### src/rtl/vram_arbiter_pkg.sv
// vram_arbiter_pkg
//   Shared constants and helpers for the VRAM arbiter slice.
//   NUM_PORTS : host (port 0) plus three fetch clients (ports 1..3)
//   ADDR_W    : RAM word-address width
//   DATA_W    : RAM data width; BE_W byte enables per word
package vram_arbiter_pkg;

    localparam int NUM_PORTS = 4;
    localparam int ADDR_W    = 15;
    localparam int DATA_W    = 32;
    localparam int BE_W      = DATA_W / 8;
    localparam int HOST_PORT = 0;

    // Round-robin pointer names a fetch port (1..3) directly.
    localparam logic [1:0] RR_PTR_RESET = 2'd1;

    // Pointer value after a fetch grant: the port just past the winner,
    // wrapping 3 -> 1. Input is the one-hot fetch grant (bit 0 = port 1).
    function automatic logic [1:0] next_rr_ptr(input logic [2:0] fetch_gnt);
        logic [1:0] ptr;
        ptr = RR_PTR_RESET;
        unique case (fetch_gnt)
            3'b001:  ptr = 2'd2;
            3'b010:  ptr = 2'd3;
            3'b100:  ptr = 2'd1;
            default: ptr = RR_PTR_RESET;
        endcase
        return ptr;
    endfunction

endpackage

### src/rtl/vram_arbiter_rr_pick3.sv
// rr_pick3
//   Cyclic-priority picker for the three fetch ports.
//   i_req : request vector, bit 0 = port 1 ... bit 2 = port 3
//   i_ptr : highest-priority port this cycle (1..3)
//   o_gnt : one-hot grant, same bit mapping as i_req; zero when no request
module rr_pick3 (
    input  logic [2:0] i_req,
    input  logic [1:0] i_ptr,
    output logic [2:0] o_gnt
);

    always_comb begin
        o_gnt = 3'b000;
        case (i_ptr)
            2'd2: begin
                if      (i_req[1]) o_gnt = 3'b010;
                else if (i_req[2]) o_gnt = 3'b100;
                else if (i_req[0]) o_gnt = 3'b001;
            end
            2'd3: begin
                if      (i_req[2]) o_gnt = 3'b100;
                else if (i_req[0]) o_gnt = 3'b001;
                else if (i_req[1]) o_gnt = 3'b010;
            end
            // Pointer value 0 never occurs; treat it like 1.
            default: begin
                if      (i_req[0]) o_gnt = 3'b001;
                else if (i_req[1]) o_gnt = 3'b010;
                else if (i_req[2]) o_gnt = 3'b100;
            end
        endcase
    end

endmodule

### src/rtl/vram_arbiter.sv
// vram_arbiter
//   Single-ported VRAM arbiter: host (port 0) has priority but is limited
//   to HOST_MAX_STREAK consecutive grants while fetch clients wait; fetch
//   ports 1..3 share round-robin. One access per cycle, issued in the
//   grant cycle; read data returns one cycle later on the shared bus.
//   clk, rst            : clock, synchronous active-high reset
//   port_strobe/write   : per-port request and write flag
//   port_addr/wrdata/wrbytesel : packed per-port request fields
//   port_ack            : one-hot grant (combinational)
//   port_rdvalid        : one-hot read-data-valid, one cycle after a read grant
//   port_rddata         : shared read data (copy of bus_rddata)
//   bus_*               : RAM interface
module vram_arbiter
    import vram_arbiter_pkg::*;
#(
    parameter int HOST_MAX_STREAK = 2
) (
    input  logic                          clk,
    input  logic                          rst,
    input  logic [NUM_PORTS-1:0]          port_strobe,
    input  logic [NUM_PORTS-1:0]          port_write,
    input  logic [NUM_PORTS*ADDR_W-1:0]   port_addr,
    input  logic [NUM_PORTS*DATA_W-1:0]   port_wrdata,
    input  logic [NUM_PORTS*BE_W-1:0]     port_wrbytesel,
    output logic [NUM_PORTS-1:0]          port_ack,
    output logic [NUM_PORTS-1:0]          port_rdvalid,
    output logic [DATA_W-1:0]             port_rddata,
    output logic [ADDR_W-1:0]             bus_addr,
    output logic [DATA_W-1:0]             bus_wrdata,
    output logic [BE_W-1:0]               bus_wrbytesel,
    output logic                          bus_write,
    input  logic [DATA_W-1:0]             bus_rddata
);

    // Extra headroom keeps the counter at least one bit wide.
    localparam int STREAK_W = $clog2(HOST_MAX_STREAK + 2);
    localparam logic [STREAK_W-1:0] STREAK_MAX = STREAK_W'(HOST_MAX_STREAK);

    logic [1:0]           r_rr_ptr;
    logic [STREAK_W-1:0]  r_host_streak;
    logic [NUM_PORTS-1:0] r_rdvalid;

    logic [2:0]           w_fetch_req;
    logic                 w_any_fetch;
    logic                 w_streak_full;
    logic [2:0]           w_fetch_pick;
    logic                 w_host_ack;
    logic [2:0]           w_fetch_ack;
    logic [NUM_PORTS-1:0] w_ack;

    assign w_fetch_req   = port_strobe[NUM_PORTS-1:1];
    assign w_any_fetch   = |w_fetch_req;
    assign w_streak_full = (r_host_streak == STREAK_MAX);

    rr_pick3 u_rr_pick3 (
        .i_req (w_fetch_req),
        .i_ptr (r_rr_ptr),
        .o_gnt (w_fetch_pick)
    );

    // Host yields only when its streak is used up and a fetch port waits.
    assign w_host_ack  = !rst && port_strobe[HOST_PORT] && !(w_streak_full && w_any_fetch);
    assign w_fetch_ack = (rst || w_host_ack) ? 3'b000 : w_fetch_pick;
    assign w_ack       = {w_fetch_ack, w_host_ack};
    assign port_ack    = w_ack;

    always_comb begin
        bus_addr      = '0;
        bus_wrdata    = '0;
        bus_wrbytesel = '0;
        bus_write     = 1'b0;
        for (int i = 0; i < NUM_PORTS; i++) begin
            if (w_ack[i]) begin
                bus_addr      = port_addr[i*ADDR_W +: ADDR_W];
                bus_wrdata    = port_wrdata[i*DATA_W +: DATA_W];
                bus_wrbytesel = port_wrbytesel[i*BE_W +: BE_W];
                bus_write     = port_write[i];
            end
        end
    end

    always_ff @(posedge clk) begin
        if (rst) begin
            r_rr_ptr      <= RR_PTR_RESET;
            r_host_streak <= '0;
            r_rdvalid     <= '0;
        end else begin
            if (|w_fetch_ack) begin
                r_rr_ptr <= next_rr_ptr(w_fetch_ack);
            end
            // With a fetch strobe pending somebody is always granted, so the
            // fall-through covers both "fetch granted" and "no fetch waiting".
            if (w_host_ack && w_any_fetch) begin
                if (!w_streak_full) begin
                    r_host_streak <= r_host_streak + 1'b1;
                end
            end else begin
                r_host_streak <= '0;
            end
            r_rdvalid <= w_ack & ~port_write;
        end
    end

    // A read granted just before reset rises would otherwise report valid
    // data during the reset cycle; mask it.
    assign port_rdvalid = rst ? '0 : r_rdvalid;
    assign port_rddata  = bus_rddata;

endmodule
### config.mk
export PLATFORM = asap7
export DESIGN_NAME = vram_arbiter
export DESIGN_NICKNAME = d
export VERILOG_FILES = /design/src/rtl/vram_arbiter_pkg.sv /design/src/rtl/vram_arbiter_rr_pick3.sv /design/src/rtl/vram_arbiter.sv
export SDC_FILE = /design/constraint.sdc
export NUM_CORES = 1
export LEC_CHECK = 0
export BUFFER_PORTS_ARGS = -buffer_cell BUFx2_ASAP7_75t_R
export CORE_AREA = 2.5 2.5 13.4 13.6
export CORNER = WC
export DETAILED_ROUTE_END_ITERATION = 8
export DIE_AREA = 0 0 15.9 16.1
export PLACE_DENSITY = 0.9
export SLEW_MARGIN = 20
export SYNTH_ARGS = -nofsm -noshare
export SYNTH_HDL_FRONTEND = slang
export SYNTH_HIERARCHICAL = 1
export SYNTH_MINIMUM_KEEP_SIZE = 0
export SYNTH_SLANG_ARGS = --single-unit
### constraint.sdc
# times in ps, capacitances in fF
create_clock -name clk -period 1575 [get_ports clk]
set_clock_uncertainty 10 [all_clocks]
set_input_delay 236.25 -clock clk [delete_from_list [all_inputs] [get_ports clk]]
set_output_delay 236.25 -clock clk [all_outputs]
set_load 0.5 [all_outputs]
==> run metrics, run 1 <==
status=finished, final reports clean; largest net degree at the start of global routing=82; Via density=7.526; most frequent cells in the layout=278 x BUFx2, 104 x OA211x2, 56 x AND2x2; core area=117.2 um^2; XOR/XNOR Fraction of Synth Area=0%; final-report hold violation count=0; final net count=904; vias in the first global route=5061; maximum vdd drop=0.0003028 V; CP Cell Sequence=BUFx2 > INVx4 > NAND2x1 > BUFx2 > OR3x1 > OA211x2 > BUFx2; Worst Path Max Fanout=73; slew margin rel.=26.66%; post-detail-place hpwl=1699 um; WL/cell=2.811 um; Post-CTS Hold Buffers=0; share of post-route cells with drive strength above 1=69.66%; Worst R2R Path Depth=6; crit path time final=1047 ps; mean post-synth cell area=0.1001 um^2; Max clock buf depth=2; register area share after synthesis=4.525%; cts bufs inserted=3; adder-cell share of the synthesized area=0%; Worst Setup SP=rst; global-route wire length before repair=2892 um; Ys Warns=33; CTS tree=done; Setup Fix Bufs, Post-CTS=0; max-cap violations=0; fin area=62.07 um^2; Die X=15.90 um; post-detailed-route DRC marker count=0; Setup crit end kind=output pin; Resized cells post-CTS=0; area grow syn2layout=20.39%; Final Max Tran Viols=0; DRT Wirelength=2069 um; cell family with most CP delay=buffers and inverters; Async S/R FF share, synth=0%; most common cell after layout, fill and taps aside=BUFx2; R2R Setup Slk=1169 ps; via count=5539; Crit path depth=7; initial cell density of the core=43.98%; RSZ-0062 raised after global routing=false; Crit path buffers/inverters=4; CP arrival=800 ps; CP max stage cell=NAND2x1; endpoints failing setup=0; flops & latches, synth=8; largest family of logic cells by synthesized area=simple AND/OR/NAND/NOR gates; post-route ant nets=0; Ports=338; clk sink count=8; antenna cells=0; Mapped Nets=761; Placement Rows=40; worst skew pair latency=66 ps; Synth cell types=30; Synth Instances=515; static leakage=804.7 nW; CTS root buf=BUFx4; GRT Total Usage=8.841%; Startpoint Class=primary input; Detailed Route Iter0 Violations=220; Fin Hold WS=78.90 ps; mapped cell area=51.56 um^2; cell repeated most along the worst path=BUFx2; final period utilization=66.46%; Critical R2R Launch=r_rr_ptr[1]; slowest stage delay, CP=151 ps; total grt overflow=0; fraction of the mapped netlist area in simple logic gates=40.84%; final setup TNS=0 ps; router iterations before antenna repair=3; crit path capture=bus_wrdata[27]; FMAX=955.4 MHz; class of the worst hold path=flop to flop; top_reg_cell synth=DFFHQNx1; Die H=16.10 um; placed cell area=61.35 um^2; Compound-Gate Fraction of Synth Area=26.95%; WS Path Type=primary input to output pin; routability cong.=0.5581; H-tree levels=1; Die Area=256.0 um^2; pwr/cell area=651.6 nW/um^2; Worst Path Required=1329 ps; # port buffers=273; RR Endpoint=r_rdvalid[3]; CTS clk-pin slew, worst paths=20 ps; Tightest Pin Transition=234.7 ps
==> layout make-up <==
cell class | count | area (um^2)
Clock buffer | 3 | 0.3062
Sequential cell | 8 | 2.333
Timing Repair Buffer | 285 | 21.46
Inverter | 14 | 0.6853
Multi-Input combinational cell | 346 | 34.95
Fill cell | 661 | 55.16
Tap cell | 80 | 2.333
==> how the worst min path moves through the flow <==
| stage | from | endpoint | cells after the start |
|---|---|---|---|
| floorplan | r_rr_ptr[1] | r_rr_ptr[1] | 1 |
| global placement | r_rr_ptr[1] | r_rr_ptr[1] | 1 |
| detailed placement | r_rr_ptr[1] | r_rr_ptr[1] | 1 |
| CTS | r_rr_ptr[1] | r_rr_ptr[1] | 1 |
| global route | r_rr_ptr[1] | r_rr_ptr[1] | 1 |
| finish | r_rr_ptr[1] | r_rr_ptr[1] | 1 |
==> synth_stat cells, drive strengths merged (2+ instances only) <==
cell,n,area share [%]
OR4,52,10
DFFHQN,8,4.5
AND2,57,9.8
OA21,2,0.40
NAND2,2,0.45
INV,14,1.3
AOI21,2,0.45
BUF,147,26
AO21,3,0.51
OA211,104,24
NOR2,7,1.2
OR3,54,9.2
AND3,53,9.0
AND5,2,0.45
==> where the power goes <==
group	leakage [nW]	switching (mW)	internal, mW
combinational	778	0.0123	0.0179
sequential	21.9	0.000140	0.00506
clock	4.95	0.00162	0.00266
==> cell families after synthesis <==
logic type,Yosys count
flip-flops,8
buffers and inverters,161
AND/OR/NAND/NOR,229
AO/OA/AOI/OAI,117
==> state kept, by name, indices dropped and copies added (netlist names) <==
register and flops:
r_host_streak 2, r_rdvalid 4, r_rr_ptr 2
==> metal layers <==
| metal | vias up | routed length (um) | GRT usage (%) |
|---|---|---|---|
| M7 | - | 0 | 0 |
| M5 | 16 | 367 | 8.996 |
| M3 | 501 | 715 | 12.86 |
| M4 | 235 | 401 | 7.006 |
| M1 | 2114 | - | - |
| M2 | 2673 | 578 | 15.87 |
| M6 | 0 | 7 | 0.3101 |
==> stage by stage <==
step	util, %	setup slack, ps	instances	power [mW]
after floorplan	-	781.8	515	0.03137
after global placement	51.77	548.0	727	0.03531
after detailed placement	52.34	536.7	731	0.03593
after CTS	52.60	533.7	734	0.04015
after global routing	52.95	496.9	736	0.04224
final	52.95	528.3	736	0.04045
Power figures use the tool's default switching activity.
==> run 2, diff against run 1 <==
--- a/config.mk
+++ b/config.mk
@@ -5,12 +5,13 @@
 export SDC_FILE = /design/constraint.sdc
 export NUM_CORES = 1
 export LEC_CHECK = 0
+export ABC_AREA = 1
 export BUFFER_PORTS_ARGS = -buffer_cell BUFx2_ASAP7_75t_R
-export CORE_AREA = 2.5 2.5 13.4 13.6
+export CORE_AREA = 2.5 2.5 14.1 14.3
 export CORNER = WC
 export DETAILED_ROUTE_END_ITERATION = 8
-export DIE_AREA = 0 0 15.9 16.1
-export PLACE_DENSITY = 0.9
+export DIE_AREA = 0 0 16.6 16.8
+export PLACE_DENSITY = 0.83
 export SLEW_MARGIN = 20
 export SYNTH_ARGS = -nofsm -noshare
 export SYNTH_HDL_FRONTEND = slang
==> constraint.sdc (replaced) <==
# times in ps, capacitances in fF
create_clock -name clk -period 877 [get_ports clk]
set_clock_uncertainty 10 [all_clocks]
set_input_delay 131.55 -clock clk [delete_from_list [all_inputs] [get_ports clk]]
set_output_delay 131.55 -clock clk [all_outputs]
set_load 0.5 [all_outputs]
==> run 2 against run 1 <==
- critical path depth is 2 higher
- sequential share of layout area is 0.25 points lower
- clock-buffer cell count stayed put
- critical endpoint is now bus_wrdata[7]
- largest cell class unchanged
==> run metrics, run 2 <==
status=finished, final reports clean; CTS clk-pin slew, worst paths=19 ps; cts bufs inserted=3; share of post-route cells with drive strength above 1=41.70%; Setup crit end kind=output pin; M2 Use GR=14.46%; clk sink count=8; RR Endpoint=r_rr_ptr[0]; Ports=338; Hold Startpoint=port_write[1]; Critical R2R Launch=r_rr_ptr[1]; post-detail-place hpwl=1626 um; Worst R2R Path Depth=9; Die X=16.60 um; static leakage=878.8 nW; mean post-synth cell area=0.09900 um^2; M3 WL=622 um; Synth Instances=505; Setup Fix Bufs, Post-CTS=0; most frequent cells in the layout=276 x BUFx2, 161 x NAND2x1, 110 x OAI21x1; FMAX=1364 MHz; Largest regs=r_rdvalid: 4 flops, r_host_streak: 2 flops, r_rr_ptr: 2 flops; Filler Cell Count=732; Die H=16.80 um; placed cell area=66.22 um^2; Final Max Tran Viols=0; Mapped Nets=751; fin area=66.53 um^2; Placement Rows=42; antenna cells=0; initial cell density of the core=38.15%; final net count=965; WL/cell=2.358 um; Worst Path Required=735 ps; count leader, synth=NAND2x1; Synth cell types=23; Worst Path Max Fanout=30; top_reg_cell synth=DFFHQNx1; area grow syn2layout=33.07%; flops & latches, synth=8; post-route ant nets=0; R2R Setup Slk=378 ps; post-synth top area cell=NAND2x1; GRT Total Usage=7.711%; depth of the worst hold-timing path=2; pwr/cell area=1056 nW/um^2; Tightest Pin Transition=212.6 ps; GR Layer Usage M4=6.569%; class of the worst hold path=primary input to flop; Startpoint Class=primary input; M3 Use GR=11.12%; worst skew pair latency=66 ps; Endpoint, Worst Hold=r_rdvalid[1]; core area=131.0 um^2; H-tree levels=1; final period utilization=83.58%; Resized cells post-CTS=0; max reg flops=4; cells taking the most area after synthesis=NAND2x1 28%, OAI21x1 26%, NOR2x1 11%, AND3x1 9.1%, BUFx2 6.9%; via count=5192; layer with the highest usage=M2; largest net degree at the start of global routing=54; Async S/R FF share, synth=0%; router iterations before antenna repair=3; mapped cell area=50.00 um^2; Detailed Route Iter0 Violations=87; DRT Wirelength=1889 um; CP arrival=591 ps; CTS root buf=BUFx4; Biggest register=r_rdvalid; routability cong.=0.5597; slew margin rel.=33.55%; max-cap violations=0; final-report hold violation count=0; global-route wire length before repair=2717 um; CTS tree=done; total grt overflow=0; wire length on M2=584 um; Max clock buf depth=2; vias in the first global route=4726; Via density=6.482; WS Path Type=primary input to output pin; most common cell after layout, fill and taps aside=BUFx2; area share of the largest cell type after synthesis=28.17%; top cells by count, synth=161 x NAND2x1, 110 x OAI21x1, 61 x NOR2x1; endpoints failing setup=0; post-detailed-route DRC marker count=0; # port buffers=273; RSZ-0062 raised after global routing=false; maximum vdd drop=0.0004272 V; crit path time final=733.0 ps; Post-CTS Hold Buffers=0; Die Area=278.9 um^2; final setup TNS=0 ps; M4 Routed Length=378 um; Ys Warns=33; register area share after synthesis=4.666%
run 2: kinds of logic (layout without fill, tap and decap cells):
kind of cell	Yosys count	after routing	synth area share, %
AND/OR/NAND/NOR	289	289	52.06
AO/OA/AOI/OAI	117	117	27.21
buffers and inverters	91	303	16.07
flip-flops	8	8	4.666
run 2: final cells by class:
type                       instances  area [um^2]  share of cell area [%]
tap                               84        2.449                   3.682
timing repair buffer             282        20.79                   31.25
sequential                         8        2.333                   3.506
multi-input combinational        406        39.63                   59.57
clock buffer                       3       0.3062                  0.4602
inverter                          18        1.021                   1.534
run 2: routing by layer:
metal / vias up / share of wire [%]
M2: 2469 / 31
M5: 18 / 16
M4: 200 / 20
M6: 2 / 0.37
M3: 477 / 33
M7: - / 0
M1: 2026 / -
run 2: where the power goes:
part	switching, mW	internal (mW)	total, mW
logic	0.0258	0.0265	0.0532
clock network	0.00300	0.00479	0.00779
registers	0.000182	0.00906	0.00927
run 2: how the worst max path moves through the flow:
| stage | from | to | slack, ps | cells after the start |
|---|---|---|---|---|
| after floorplan | rst | bus_addr[0] | 320 | 9 |
| after global placement | rst | bus_wrdata[11] | 156 | 9 |
| after detailed placement | rst | bus_wrdata[20] | 150 | 9 |
| after CTS | rst | bus_wrdata[20] | 148 | 9 |
| after global routing | rst | bus_wrdata[20] | 127 | 9 |
| final | rst | bus_wrdata[7] | 144 | 9 |
run 2: worst max-delay path, cell delays in order:
cell and delay, ps:
BUFx2 50, INVx4 24, AND2x2 42, OAI21x1 26, AND3x1 93, BUFx3 105
NAND2x1 39, OAI21x1 19, BUFx2 31
run 2: per-stage QoR:
step / hold slack [ps] / power, mW / util, % / setup slack (ps) / instances
final: 72.31 / 0.07023 / 50.77 / 144.0 / 801
after global routing: 71.33 / 0.07381 / 50.77 / 127.0 / 801
after CTS: 71.92 / 0.07080 / 50.77 / 148.0 / 801
after detailed placement: 83.48 / 0.06308 / 50.53 / 149.6 / 798
after global placement: 83.17 / 0.06271 / 50.53 / 156.3 / 798
after floorplan: 78.90 / 0.04267 / - / 319.6 / 505
==> run 3, diff against run 2 <==
==> constraint.sdc (replaced) <==
# times in ps, capacitances in fF
create_clock -name clk -period 645 [get_ports clk]
set_clock_uncertainty 10 [all_clocks]
set_input_delay 96.75 -clock clk [delete_from_list [all_inputs] [get_ports clk]]
set_output_delay 96.75 -clock clk [all_outputs]
set_load 0.5 [all_outputs]
==> run 3 against run 2 <==
- power rose by 38%
- first-iteration DRC count rose by 3.4%
- via count grew 1.3%
- global-route usage up 0.25 points
- setup slack lost 120 ps
- largest power group unchanged
- critical path depth did not move
- critical endpoint is now bus_addr[12]
- sequential share of layout area is 0.11 points lower
- hold slack got worse by 35 ps
- critical path type is now flop to output pin
- utilization rose by 1.7 points
==> run metrics, run 3 (synthesis gave the netlist of run 2 again) <==
status=finished, final reports clean; Filler Cell Count=681; crit path time final=620.3 ps; RSZ-0062 raised after global routing=false; final net count=982; cell repeated most along the worst path=OAI21x1; post-route ant nets=0; cell family with most CP delay=buffers and inverters; antenna cells=0; endpoints failing setup=0; clk sink count=8; Placed Cells=812; Storage cell area=2.333 um^2; static leakage=937.0 nW; pwr/cell area=1412 nW/um^2; Die X=16.60 um; global-route wire length before repair=2808 um; Die H=16.80 um; Largest regs=r_rdvalid: 4 flops, r_host_streak: 2 flops, r_rr_ptr: 2 flops; fin cells=818; CP arrival=514 ps; Final Util=52.43%; worst setup margin=24.65 ps; Total Power=0.09697 mW; slowest stage delay, CP=86 ps; vias in the first global route=5016; CTS root buf=BUFx4; final period utilization=96.18%; Ports=338; final-report hold violation count=0; Max clock buf depth=2; slew margin rel.=40.29%; Fin Hold WS=37.72 ps; cts bufs inserted=3; Final Max Tran Viols=0; Biggest register=r_rdvalid; post-detailed-route DRC marker count=0; WS Path Type=flop to output pin; Placement Rows=42; Tightest Pin Transition=191.1 ps; routability cong.=0.5608; placed cell area=67.84 um^2; DRT Wirelength=1947 um; FMAX=1612 MHz; maximum vdd drop=0.0007854 V; total grt overflow=0; core area=131.0 um^2; worst skew pair latency=66 ps; Startpoint Class=flop; final setup TNS=0 ps; post-detail-place hpwl=1696 um; max-cap violations=0; CTS clk-pin slew, worst paths=20 ps; fin area=68.70 um^2; Multi-input gate area=39.75 um^2; class of the worst hold path=primary input to flop; Worst Path Required=538 ps; area grow syn2layout=37.42%; CP max stage cell=DFFHQNx1; share of post-route cells with drive strength above 1=43.19%; H-tree levels=1; Setup crit end kind=output pin; Crit path buffers/inverters=3; via count=5262; # port buffers=273; WL/cell=2.380 um; Die Area=278.9 um^2; Worst Path Max Fanout=53; max reg flops=4; router iterations before antenna repair=4; GRT Total Usage=7.965%; most common cell after layout, fill and taps aside=BUFx2; most frequent cells in the layout=279 x BUFx2, 161 x NAND2x1, 110 x OAI21x1; Via density=6.433; CTS tree=done; Setup WS pre-CTS=40.09 ps; largest net degree at the start of global routing=54; CP Cell Sequence=INVx2 > NOR2x2 > OAI21x1 > AOI21x1 > BUFx4f > AND3x1 > NOR2x1 > OAI21x1 > BUFx2; initial cell density of the core=38.15%; Detailed Route Iter0 Violations=90
[run 3: cell types whose count changed in the layout (fill, tap and decap cells not counted), sizes merged]
| cell | change |
|---|---|
| BUF | +16 |
| INV | +1 |
[run 3: layout make-up]
cell class | count | area share (%)
repair buffers | 298 | 33.09
multi-input cells | 406 | 57.85
inverters | 18 | 1.486
clock buffers | 3 | 0.4457
well taps | 84 | 3.565
flip-flops and latches | 8 | 3.396
repair inverters | 1 | 0.1698
[run 3: path summary, 6_finish.rpt]
kind                     from  slack, ps  depth (start not counted)                to
min reg2reg  r_host_streak[0]         83                          1  r_host_streak[0]
max          r_host_streak[0]         25                          9      bus_addr[12]
max reg2reg  r_host_streak[0]        209                          9       r_rr_ptr[0]
min             port_write[1]         38                          2      r_rdvalid[1]
[run 3: timing repair]
action / in CTS / in global routing
resized for setup: 3 / 3
hold buffers: 0 / 0
endpoints found under the setup margin: 32 / 39
pin swaps: 1 / 0
cloned: 1 / 0
setup buffers: 2 / 0
[run 3: layer usage]
layer  up-vias  global-route usage (%)  wire [um]
M1        2060                       -          -
M3         480                   12.00        669
M2        2512                   14.35        595
M5          18                   6.653        297
M6           2                  0.3441          7
M7           -                       0          0
M4         190                   6.999        377
[run 3: worst register-to-register path: stages, from the launching register on]
cell and delay (ps):
DFFHQNx1 86, INVx2 23, NOR2x2 24, OAI21x1 22, AOI21x1 34, BUFx4f 81, OAI21x1 65, NAND2x1 35
AOI21x1 20, NAND2x1 19
[run 3: power breakdown]
part | leakage (nW) | internal, mW | total, mW | switching, mW
registers | 21.8 | 0.0123 | 0.0126 | 0.000250
logic | 910 | 0.0370 | 0.0737 | 0.0358
clock network | 4.95 | 0.00651 | 0.0107 | 0.00420
total | 937 | 0.0558 | 0.0970 | 0.0402
